$ cat src/rtl/decrypt_iter_pkg.sv
// Shared DES constants, permutation/S-box tables and the combinational pre/round/post helpers
// used by the iterative decryptor and its inverse key schedule.
package decrypt_iter_pkg;

  localparam int N_K = 64;
  localparam int N_B = 64;
  localparam int N_R = 16;

  typedef enum logic [1:0] {
    IDLE = 2'd0,
    RUN  = 2'd1,
    DONE = 2'd2
  } state_e;

  typedef struct packed {
    logic [31:0] l;
    logic [31:0] r;
    logic [55:0] cd;
  } pre_t;

  // Right-rotate amount applied to CD ahead of decryption round d; entry 0 is never used.
  localparam logic [1:0] ROT_TAB [16] = '{
    2'd0, 2'd1, 2'd2, 2'd2, 2'd2, 2'd2, 2'd2, 2'd2,
    2'd1, 2'd2, 2'd2, 2'd2, 2'd2, 2'd2, 2'd2, 2'd1
  };

  localparam int IP_T [64] = '{
    58, 50, 42, 34, 26, 18, 10, 2,  60, 52, 44, 36, 28, 20, 12, 4,
    62, 54, 46, 38, 30, 22, 14, 6,  64, 56, 48, 40, 32, 24, 16, 8,
    57, 49, 41, 33, 25, 17,  9, 1,  59, 51, 43, 35, 27, 19, 11, 3,
    61, 53, 45, 37, 29, 21, 13, 5,  63, 55, 47, 39, 31, 23, 15, 7
  };

  localparam int FP_T [64] = '{
    40, 8, 48, 16, 56, 24, 64, 32,  39, 7, 47, 15, 55, 23, 63, 31,
    38, 6, 46, 14, 54, 22, 62, 30,  37, 5, 45, 13, 53, 21, 61, 29,
    36, 4, 44, 12, 52, 20, 60, 28,  35, 3, 43, 11, 51, 19, 59, 27,
    34, 2, 42, 10, 50, 18, 58, 26,  33, 1, 41,  9, 49, 17, 57, 25
  };

  localparam int E_T [48] = '{
    32,  1,  2,  3,  4,  5,   4,  5,  6,  7,  8,  9,
     8,  9, 10, 11, 12, 13,  12, 13, 14, 15, 16, 17,
    16, 17, 18, 19, 20, 21,  20, 21, 22, 23, 24, 25,
    24, 25, 26, 27, 28, 29,  28, 29, 30, 31, 32,  1
  };

  localparam int P_T [32] = '{
    16,  7, 20, 21, 29, 12, 28, 17,   1, 15, 23, 26,  5, 18, 31, 10,
     2,  8, 24, 14, 32, 27,  3,  9,  19, 13, 30,  6, 22, 11,  4, 25
  };

  localparam int PC1_T [56] = '{
    57, 49, 41, 33, 25, 17,  9,   1, 58, 50, 42, 34, 26, 18,
    10,  2, 59, 51, 43, 35, 27,  19, 11,  3, 60, 52, 44, 36,
    63, 55, 47, 39, 31, 23, 15,   7, 62, 54, 46, 38, 30, 22,
    14,  6, 61, 53, 45, 37, 29,  21, 13,  5, 28, 20, 12,  4
  };

  localparam int PC2_T [48] = '{
    14, 17, 11, 24,  1,  5,   3, 28, 15,  6, 21, 10,
    23, 19, 12,  4, 26,  8,  16,  7, 27, 20, 13,  2,
    41, 52, 31, 37, 47, 55,  30, 40, 51, 45, 33, 48,
    44, 49, 39, 56, 34, 53,  46, 42, 50, 36, 29, 32
  };

  // Each S-box is four 16-nibble rows, row 0 in the most significant bits.
  localparam logic [255:0] SBOX [8] = '{
    256'hE4D12FB83A6C5907_0F74E2D1A6CB9538_41E8D62BFC973A50_FC8249175B3EA06D,
    256'hF18E6B34972DC05A_3D47F28EC01A69B5_0E7BA4D158C6932F_D8A13F42B67C05E9,
    256'hA09E63F51DC7B428_D70934A6285ECBF1_D6498F30B12C5AE7_1AD069874FE3B52C,
    256'h7DE3069A1285BC4F_D8B56F03472C1AE9_A690CB7DF13E5284_3F06A1D8945BC72E,
    256'h2C417AB6853FD0E9_EB2C47D150FA3986_421BAD78F9C5630E_B8C71E2D6F09A453,
    256'hC1AF92680D34E75B_AF427C9561DE0B38_9EF528C3704A1DB6_432C95FABE17608D,
    256'h4B2EF08D3C975A61_D0B7491AE35C2F86_14BDC37EAF680592_6BD814A7950FE23C,
    256'hD2846FB1A93E50C7_1FD8A374C56B0E92_7B419CE206ADF358_21E74A8DFC90356B
  };

  function automatic logic [63:0] ip_perm(input logic [63:0] x);
    logic [63:0] y = '0;
    for (int j = 0; j < 64; j++) y[6'(63 - j)] = x[6'(64 - IP_T[6'(j)])];
    return y;
  endfunction

  function automatic logic [63:0] fp_perm(input logic [63:0] x);
    logic [63:0] y = '0;
    for (int j = 0; j < 64; j++) y[6'(63 - j)] = x[6'(64 - FP_T[6'(j)])];
    return y;
  endfunction

  function automatic logic [47:0] e_perm(input logic [31:0] x);
    logic [47:0] y = '0;
    for (int j = 0; j < 48; j++) y[6'(47 - j)] = x[5'(32 - E_T[6'(j)])];
    return y;
  endfunction

  function automatic logic [31:0] p_perm(input logic [31:0] x);
    logic [31:0] y = '0;
    for (int j = 0; j < 32; j++) y[5'(31 - j)] = x[5'(32 - P_T[5'(j)])];
    return y;
  endfunction

  function automatic logic [55:0] pc1_perm(input logic [63:0] x);
    logic [55:0] y = '0;
    for (int j = 0; j < 56; j++) y[6'(55 - j)] = x[6'(64 - PC1_T[6'(j)])];
    return y;
  endfunction

  function automatic logic [47:0] pc2_perm(input logic [55:0] x);
    logic [47:0] y = '0;
    for (int j = 0; j < 48; j++) y[6'(47 - j)] = x[6'(56 - PC2_T[6'(j)])];
    return y;
  endfunction

  function automatic logic [3:0] sbox(input logic [2:0] box, input logic [5:0] b);
    logic [5:0]   pos = {b[5], b[0], b[4:1]};
    logic [255:0] tab = SBOX[box];
    return tab[8'(255 - 4 * int'(pos)) -: 4];
  endfunction

  function automatic logic [31:0] feistel(input logic [31:0] r, input logic [47:0] sk);
    logic [47:0] x = e_perm(r) ^ sk;
    logic [31:0] s = '0;
    for (int j = 0; j < 8; j++) s[5'(31 - 4 * j) -: 4] = sbox(3'(j), x[6'(47 - 6 * j) -: 6]);
    return p_perm(s);
  endfunction

  function automatic logic [27:0] rotr28(input logic [27:0] x, input logic [1:0] n);
    case (n)
      2'd1:    return {x[0], x[27:1]};
      2'd2:    return {x[1:0], x[27:2]};
      default: return x;
    endcase
  endfunction

  function automatic pre_t pre_processing(input logic [63:0] k, input logic [63:0] c);
    logic [63:0] ipv = ip_perm(c);
    pre_t p;
    p.l  = ipv[63:32];
    p.r  = ipv[31:0];
    p.cd = pc1_perm(k);
    return p;
  endfunction

  function automatic logic [63:0] round(input logic [31:0] l, input logic [31:0] r,
                                        input logic [47:0] sk);
    return {r, l ^ feistel(r, sk)};
  endfunction

  // Final halves are swapped before the inverse initial permutation.
  function automatic logic [63:0] post_processing(input logic [31:0] l, input logic [31:0] r);
    return fp_perm({r, l});
  endfunction

endpackage

$ cat src/rtl/decrypt_iter_key_schedule_inv.sv
// Reverse-direction DES key schedule step: subkey for the current CD and the CD
// pre-rotated right for the following decryption round.
module key_schedule_inv
  import decrypt_iter_pkg::*;
(
  input  logic [55:0] x,
  input  logic [3:0]  i,
  output logic [47:0] k,
  output logic [55:0] r
);

  logic [3:0] next_i;
  logic [1:0] amt;

  // At i=15 the index wraps to the unused entry 0, which is harmless since r is then ignored.
  always_comb begin
    next_i = i + 4'd1;
    amt    = ROT_TAB[next_i];
    k      = pc2_perm(x);
    r      = {rotr28(x[55:28], amt), rotr28(x[27:0], amt)};
  end

endmodule

$ cat src/rtl/decrypt_iter.sv
// Iterative DES decryptor, one Feistel round per clock behind a 4-phase req/ack handshake.
// Define DECRYPT_ZEROISE_EN to clear m, L, R and CD on the edge where ack is released.
module decrypt_iter
  import decrypt_iter_pkg::*;
(
  input  logic           clk,
  input  logic           rst,
  input  logic           req,
  output logic           ack,
  input  logic [N_K-1:0] k,
  input  logic [N_B-1:0] c,
  output logic [N_B-1:0] m
);

  localparam logic [3:0] LAST_ROUND = 4'(N_R - 1);

  state_e         state_q, state_d;
  logic [3:0]     cnt_q, cnt_d;
  logic [31:0]    l_q, l_d, r_q, r_d;
  logic [55:0]    cd_q, cd_d;
  logic [N_B-1:0] m_q, m_d;
  logic           ack_q, ack_d;

  pre_t           pre;
  logic [63:0]    rnd;
  logic [47:0]    subkey;
  logic [55:0]    cd_next;

  key_schedule_inv u_ks (
    .x (cd_q),
    .i (cnt_q),
    .k (subkey),
    .r (cd_next)
  );

  always_comb begin
    pre     = pre_processing(k, c);
    rnd     = round(l_q, r_q, subkey);
    state_d = state_q;
    cnt_d   = cnt_q;
    l_d     = l_q;
    r_d     = r_q;
    cd_d    = cd_q;
    m_d     = m_q;
    ack_d   = ack_q;
    case (state_q)
      IDLE: begin
        if (req) begin
          l_d     = pre.l;
          r_d     = pre.r;
          cd_d    = pre.cd;
          cnt_d   = '0;
          state_d = RUN;
        end
      end
      RUN: begin
        l_d  = rnd[63:32];
        r_d  = rnd[31:0];
        cd_d = cd_next;
        // The counter parks on the last round; only the load path returns it to zero.
        if (cnt_q == LAST_ROUND) begin
          m_d     = post_processing(rnd[63:32], rnd[31:0]);
          ack_d   = 1'b1;
          state_d = DONE;
        end else begin
          cnt_d = cnt_q + 4'd1;
        end
      end
      DONE: begin
        if (!req) begin
          ack_d   = 1'b0;
          state_d = IDLE;
`ifdef DECRYPT_ZEROISE_EN
          m_d  = '0;
          l_d  = '0;
          r_d  = '0;
          cd_d = '0;
`endif
        end
      end
      default: state_d = IDLE;
    endcase
  end

  always_ff @(posedge clk or negedge rst) begin
    if (!rst) begin
      state_q <= IDLE;
      cnt_q   <= '0;
      l_q     <= '0;
      r_q     <= '0;
      cd_q    <= '0;
      m_q     <= '0;
      ack_q   <= 1'b0;
    end else begin
      state_q <= state_d;
      cnt_q   <= cnt_d;
      l_q     <= l_d;
      r_q     <= r_d;
      cd_q    <= cd_d;
      m_q     <= m_d;
      ack_q   <= ack_d;
    end
  end

  assign ack = ack_q;
  assign m   = m_q;

endmodule

$ cat config.mk
export PLATFORM = ihp-sg13g2
export DESIGN_NAME = decrypt_iter
export DESIGN_NICKNAME = d
export VERILOG_FILES = /design/src/rtl/decrypt_iter_pkg.sv /design/src/rtl/decrypt_iter_key_schedule_inv.sv /design/src/rtl/decrypt_iter.sv
export SDC_FILE = /design/constraint.sdc
export NUM_CORES = 1
export LEC_CHECK = 0
export BUFFER_PORTS_ARGS = -buffer_cell sg13g2_buf_1
export CORE_MARGIN = 20
export CORE_UTILIZATION = 22
export DETAILED_ROUTE_END_ITERATION = 10
export PLACE_DENSITY_LB_ADDON = 0.15
export SYNTH_ARGS = -nofsm -noshare
export SYNTH_HDL_FRONTEND = slang
export SYNTH_SLANG_ARGS = --single-unit
$ cat constraint.sdc
create_clock -name clk -period 0.8 [get_ports clk]
set_input_delay 0.16 -clock clk [delete_from_list [all_inputs] [get_ports clk]]
set_output_delay 0.16 -clock clk [all_outputs]
set_load 0.03 [all_outputs]
==> out/results.ini, run 1 <==
[floorplan]
design.die.area_um2 = 13400
die_y_um = 116
initial_core_util_pct = 23.4
coreArea_um2 = 5410
die_width_um = 116
taps = 0
io_pins = 196
num_rows = 19

[power_and_ir_drop]
peakVddDrop_uv = 4950
pwr-share-comb_pct = 71.0
powerDensity_nw_per_um2 = 2300
intPower_w = 0.00252
p_clk_share_pct = 5.9
p_total_w = 0.00437
p_leak_nw = 243
net-switching-power_w = 0.00185
swShare_pct = 42.3
p_seq_share_pct = 23.1

[routing]
drc_errors = 0
drt-wirelength-per-cell_um = 27.9
firstDrtPassIters = 3
postRouteWirelength_um = 3710
drtIter0Drc = 56
ant_nets = 0
post_drt_via_cell_ratio = 4.59
num_vias = 611

[clocking]
clkSinkCount = 9
clkTransAtPathRegs_ps = 40
htree_levels = 1
cts_tree = done
root_buffer = buf_4
cts-buffers-inserted = 3
worst_skew_pair.late_latency_ps = 170
clockBufferDepth = 2

[run_status]
violations = setup timing
status = finished, violations left

[worst_setup_path]
slowest_delay_ps = 200
crit_family = buffers and inverters
critPathKind = reg2out
required_ps = 640
crit_chain = buf_1, buf_2
cp.arrival_ps = 700
start_kind = flop
crit_path_end_kind = output pin
slowest_stage = dfrbpq_2
path_buf_inv = 2
cp_max_fo = 7

[global_route]
antenna_found_initial = 0
grt_pass1_wl_um = 5000
track_usage_pct = 3.51
grt_max_degree = 9
grt_overflow = 0
grt_pass1_vias = 631

[yosys]
avgSynthCellArea_um2 = 11.3
ys_seq_elements = 9
synthSimpleGateAreaFrac_pct = 14.3
syn_inst = 112
synth_mux_area_share_pct = 1.43
synth_comb_area_leader = buffers and inverters
synth-compound-area-share_pct = 10.3
synth-xor-area-share_pct = 0
syn_area_um2 = 1270
ys_warn_count = 7
ys_seq_area_share_pct = 34.8
yosysUniqueCellTypes = 19

[placed_design]
dp_hpwl_um = 2740
numPlacedInstances = 126
dpl_cell_area_um2 = 1420
port-buffer-count = 36
place.gp.congestion = 0.619

[layout]
final_util_pct = 35.1
stdcell_area_um2 = 1900
drive_above_1_share_pct = 33.1
final_common_cell = tielo
syn_to_final_growth_pct = 50.1
layout.nets = 265
instances_no_fill = 133
final_cell_mix = tielo (32), buf_8 (17), buf_1 (13), buf_4 (10), buf_2 (10)
diodes = 0

[sta]
finalSetupViolations = 17
hold_viol_final = 0
clock_skew_ps = 4.02
setup_slack_ps = -56.2
layout_min_cycle_time_ps = 856
drv_fanout = 0
slew_violations = 0
max_slew_margin_pct = 93.0
rsz0062_at_grt = yes
layout_worst_path_cycle_share_pct = 107
tightest_slew_ps = 176
fmax_mhz = 1170

[hold_path]
hp-class = in2reg

[flow_run]
timing.max_cap.violations = 0

==> final cells by class <==
cell class / count / area, um2
fill: 337 / 3510
timing repair buffer: 50 / 824
sequential: 9 / 445
multi-input combinational: 34 / 330
tie: 32 / 232
clock buffer: 3 / 43.5
inverter: 4 / 21.8
clock inverter: 1 / 5.44
==> kinds of logic after synthesis <==
logic type / Yosys count
other: 1
multiplexers: 1
AND/OR/NAND/NOR: 19
buffers and inverters: 68
AO/OA/AOI/OAI: 14
flip-flops: 9
==> sequential cells by signal, indices dropped and copies added, names as in the netlist <==
signal / cells
cnt_q: 4
state_q: 2
ack: 1
m: 1
r_q: 1
==> synthesized netlist by cell type <==
cell | number | area [um2]
nand3_1 | 1 | 9.07
buf_1 | 63 | 457
a21oi_1 | 6 | 54.4
mux2_1 | 1 | 18.1
dfrbpq_1 | 9 | 441
nor3_1 | 4 | 36.3
nand2b_2 | 1 | 14.5
nand2b_1 | 2 | 18.1
a22oi_1 | 2 | 21.7
buf_2 | 1 | 9.07
nor2b_1 | 2 | 18.1
nand3b_1 | 1 | 12.7
tielo | 1 | 7.26
nor2_2 | 1 | 10.9
nand2_1 | 5 | 36.3
o21ai_1 | 6 | 54.4
nand4_1 | 1 | 10.9
inv_1 | 4 | 21.8
and4_1 | 1 | 14.5
==> through the flow <==
stage | hold WS (ps) | setup WS (ps) | setup TNS (ps)
4_1_cts | 198 | -48.3 | -770
5_1_grt | 233 | -111 | -1690
3_3_place_gp | 287 | 36.6 | 0
3_5_place_dp | 298 | 19.5 | 0
2_1_floorplan | 257 | 64.7 | 0
6_report | 204 | -56.2 | -706
==> timing repair <==
| action | 4_1_cts | 5_1_grt |
|---|---|---|
| hold buffers | 0 | 0 |
| endpoints found under the setup margin | 21 | 35 |
| gates cloned | 0 | 0 |
| setup buffers | 2 | 1 |
| pin swaps | 0 | 1 |
| gates resized for setup | 40 | 34 |
==> power by group through the flow <==
stage	Clock (W)	Combinational, W	Sequential, W
floorplan	0	0.00145	0.00109
CTS	0.000263	0.00261	0.00100
finish	0.000257	0.00310	0.00101
detailed placement	0	0.00193	0.00102
global route	0.000283	0.00326	0.00103
global placement	0	0.00193	0.00102
==> worst paths after layout <==
| check | to | slack, ps | depth (start not counted) | start |
|---|---|---|---|---|
| min in group asynchronous | state_q[0] | 290 | 1 | rst |
| worst min register to register | ack | 310 | 2 | ack |
| worst max register to register | m[0] | 20 | 3 | cnt_q[2] |
| max in group asynchronous | cnt_q[3] | 390 | 2 | rst |
| worst max-delay path | m[5] | -60 | 2 | m[0] |
| worst min-delay path | r_q[15] | 200 | 3 | c[0] |
==> layer usage <==
layer / global-route usage, % / up-vias / routed length (um)
Metal2: 6.76 / 291 / 1720
Metal1: - / 318 / -
Metal3: 7.16 / 2 / 1980
Metal4: 0 / 0 / 3
Metal5: 0 / - / 0
==> worst min-delay path: cells and delay by family <==
kind,cells,cell delay [ps]
compound gates,2,120
buf+inv,1,50
Power figures use the tool's default switching activity.
==> inputs of run 2 (changes only) <==
Settings changed: ABC_AREA set to 1.
==> out/results.ini, run 2 <==
[sta]
finalSetupViolations = 29
layout_min_cycle_time_ps = 917
drv_fanout = 0
tightest_slew_ps = 164
slew_violations = 0
holdWs_ps = 160
fmax_mhz = 1090
rsz0062_at_grt = yes
clock_skew_ps = 4.41
hold_viol_final = 0
layout_worst_path_cycle_share_pct = 115
max_slew_margin_pct = 93.5
setup_slack_ps = -117

[placed_design]
pre_cts_ws_ps = 12.8
port-buffer-count = 36
dp_hpwl_um = 2680
place.gp.congestion = 0.476

[yosys]
synthTopCellsByArea = buf_1 (37%), dfrbpq_1 (36%), nand2_1 (8.2%), nand2_2 (3.5%), inv_1 (3.1%)
yosysUniqueCellTypes = 14
synth_top_area_share_pct = 37.0
synthSimpleGateAreaFrac_pct = 19.6
syn_area_um2 = 1240
ys.flop_type = dfrbpq_1
synth-compound-area-share_pct = 4.11
ys_seq_elements = 9
synth-xor-area-share_pct = 0
yosysTopAreaCell = buf_1
ys_seq_area_share_pct = 35.6
ys_warn_count = 7
synth_comb_area_leader = buffers and inverters
avgSynthCellArea_um2 = 11.0
syn_inst = 113
synth_mux_area_share_pct = 0
synth_most_common_cell = buf_1
synthTopCellsByCount = buf_1 (63), nand2_1 (14), dfrbpq_1 (9)

[worst_setup_path]
worstReg2RegStart = cnt_q[0]
worstSetupStartpoint = m[0]
critPathKind = reg2out
crit_path_end_kind = output pin
crit_chain = buf_8, buf_16, buf_2, buf_2
required_ps = 640
slowest_delay_ps = 190
cp_max_fo = 5
slowest_stage = dfrbpq_2
crit_path_frequent_cell = buf_2
path_buf_inv = 4
crit_family = buffers and inverters
cp.arrival_ps = 760
start_kind = flop

[floorplan]
initial_core_util_pct = 23.2
taps = 0
die_width_um = 115
design.die.area_um2 = 13200
die_y_um = 115
coreArea_um2 = 5340
num_rows = 19
io_pins = 196

[layout]
syn_to_final_growth_pct = 55.7
largest_register_ffs = 4
layout.nets = 263
diodes = 0
reg.largest.list = cnt_q (4), state_q (2)
final_common_cell = tielo
drive_above_1_share_pct = 34.4
top_register = cnt_q
final_cell_mix = tielo (32), buf_1 (15), nand2_1 (14), buf_16 (10), buf_2 (10)

[flow_run]
timing.max_cap.violations = 0

[routing]
drtIter0Drc = 16
drt-wirelength-per-cell_um = 27.6
firstDrtPassIters = 3
ant_nets = 0
drc_errors = 0
num_vias = 550
post_drt_via_cell_ratio = 4.20
postRouteWirelength_um = 3610

[global_route]
grt_max_degree = 9
antenna_found_initial = 0
grt_pass1_vias = 534
track_usage_pct = 3.24
grt_pass1_wl_um = 4390
grt_overflow = 0

[clocking]
clkTransAtPathRegs_ps = 40
worst_skew_pair.late_latency_ps = 170
clockBufferDepth = 2
htree_levels = 1
root_buffer = buf_4
cts-buffers-inserted = 3
clkSinkCount = 9
cts_tree = done

[hold_path]
hp-class = in2reg
worstHoldStart = c[0]

[power_and_ir_drop]
peakVddDrop_uv = 9770
powerDensity_nw_per_um2 = 2010
p_leak_nw = 237

[run_status]
status = finished, violations left
violations = setup timing

## run 2: cell types whose count changed in the layout (fill, tap and decap cells not counted), moves of 4 or more
cell | previous run | this run
buf_16 | 3 | 10
nand2_2 | 0 | 4
nand2_1 | 5 | 14
buf_8 | 17 | 6
a21oi_1 | 6 | 1
## run 2: per-layer routing
metal	vias up	wire (um)	global-route usage [%]
Metal1	294	-	-
Metal2	254	1460	6.45
Metal3	2	2150	6.45
Metal4	0	0	0
Metal5	-	0	0
## run 2: worst reg2reg max path, stage delays in order, from the launching register on
cell,delay (ps)
dfrbpq_2,210
nand3_1,140
nor2_2,100
nand2_2,70
nand2_2,40
nand2_1,40
## run 2: timing repair
action / CTS / global route
setup endpoints to repair: 25 / 33
pin swaps: 0 / 2
resized for setup: 47 / 16
setup buffers: 2 / 2
hold buffers: 0 / 0
## run 2: final cells by class
| type | count | area (um2) |
|---|---|---|
| fillers | 339 | 3420 |
| repair buffers | 46 | 867 |
| flip-flops and latches | 9 | 446 |
| multi-input cells | 33 | 294 |
| tie cells | 32 | 232 |
| clock buffers | 3 | 43.5 |
| inverters | 7 | 38.1 |
| clock inverters | 1 | 5.44 |
## run 2: cells by family after synthesis
group,after synthesis
AO/OA/AOI/OAI,5
other,1
flip-flops,9
buffers and inverters,70
AND/OR/NAND/NOR,28
## run 2: stage by stage
step | utilization [%] | cells | setup TNS (ps) | total power (W) | area [um2]
after floorplan | - | 144 | 0 | 0.00224 | 1460
after global placement | 26.1 | 123 | 0 | 0.00263 | 1390
after detailed placement | 26.1 | 123 | 0 | 0.00262 | 1390
after CTS | 34.1 | 129 | -2440 | 0.00363 | 1820
after global routing | 36.1 | 131 | -3410 | 0.00404 | 1930
final | 36.1 | 131 | -2540 | 0.00388 | 1930
## run 2: path summary, 6_finish.rpt
check                        endpoint  slack, ps  cells after the start
min reg2reg                      m[0]        300                      2
min                           r_q[15]        160                      3
min in group asynchronous  state_q[0]        270                      1
max in group asynchronous        m[0]        410                      2
max reg2reg                      m[0]         90                      5
max                             m[14]       -120                      4
## run 2: report_power, final
group	switching (W)	internal (W)	total, W
combinational	0.00138	0.00131	0.00269
sequential	0.0000822	0.000857	0.000939
clock	0.000110	0.000141	0.000251
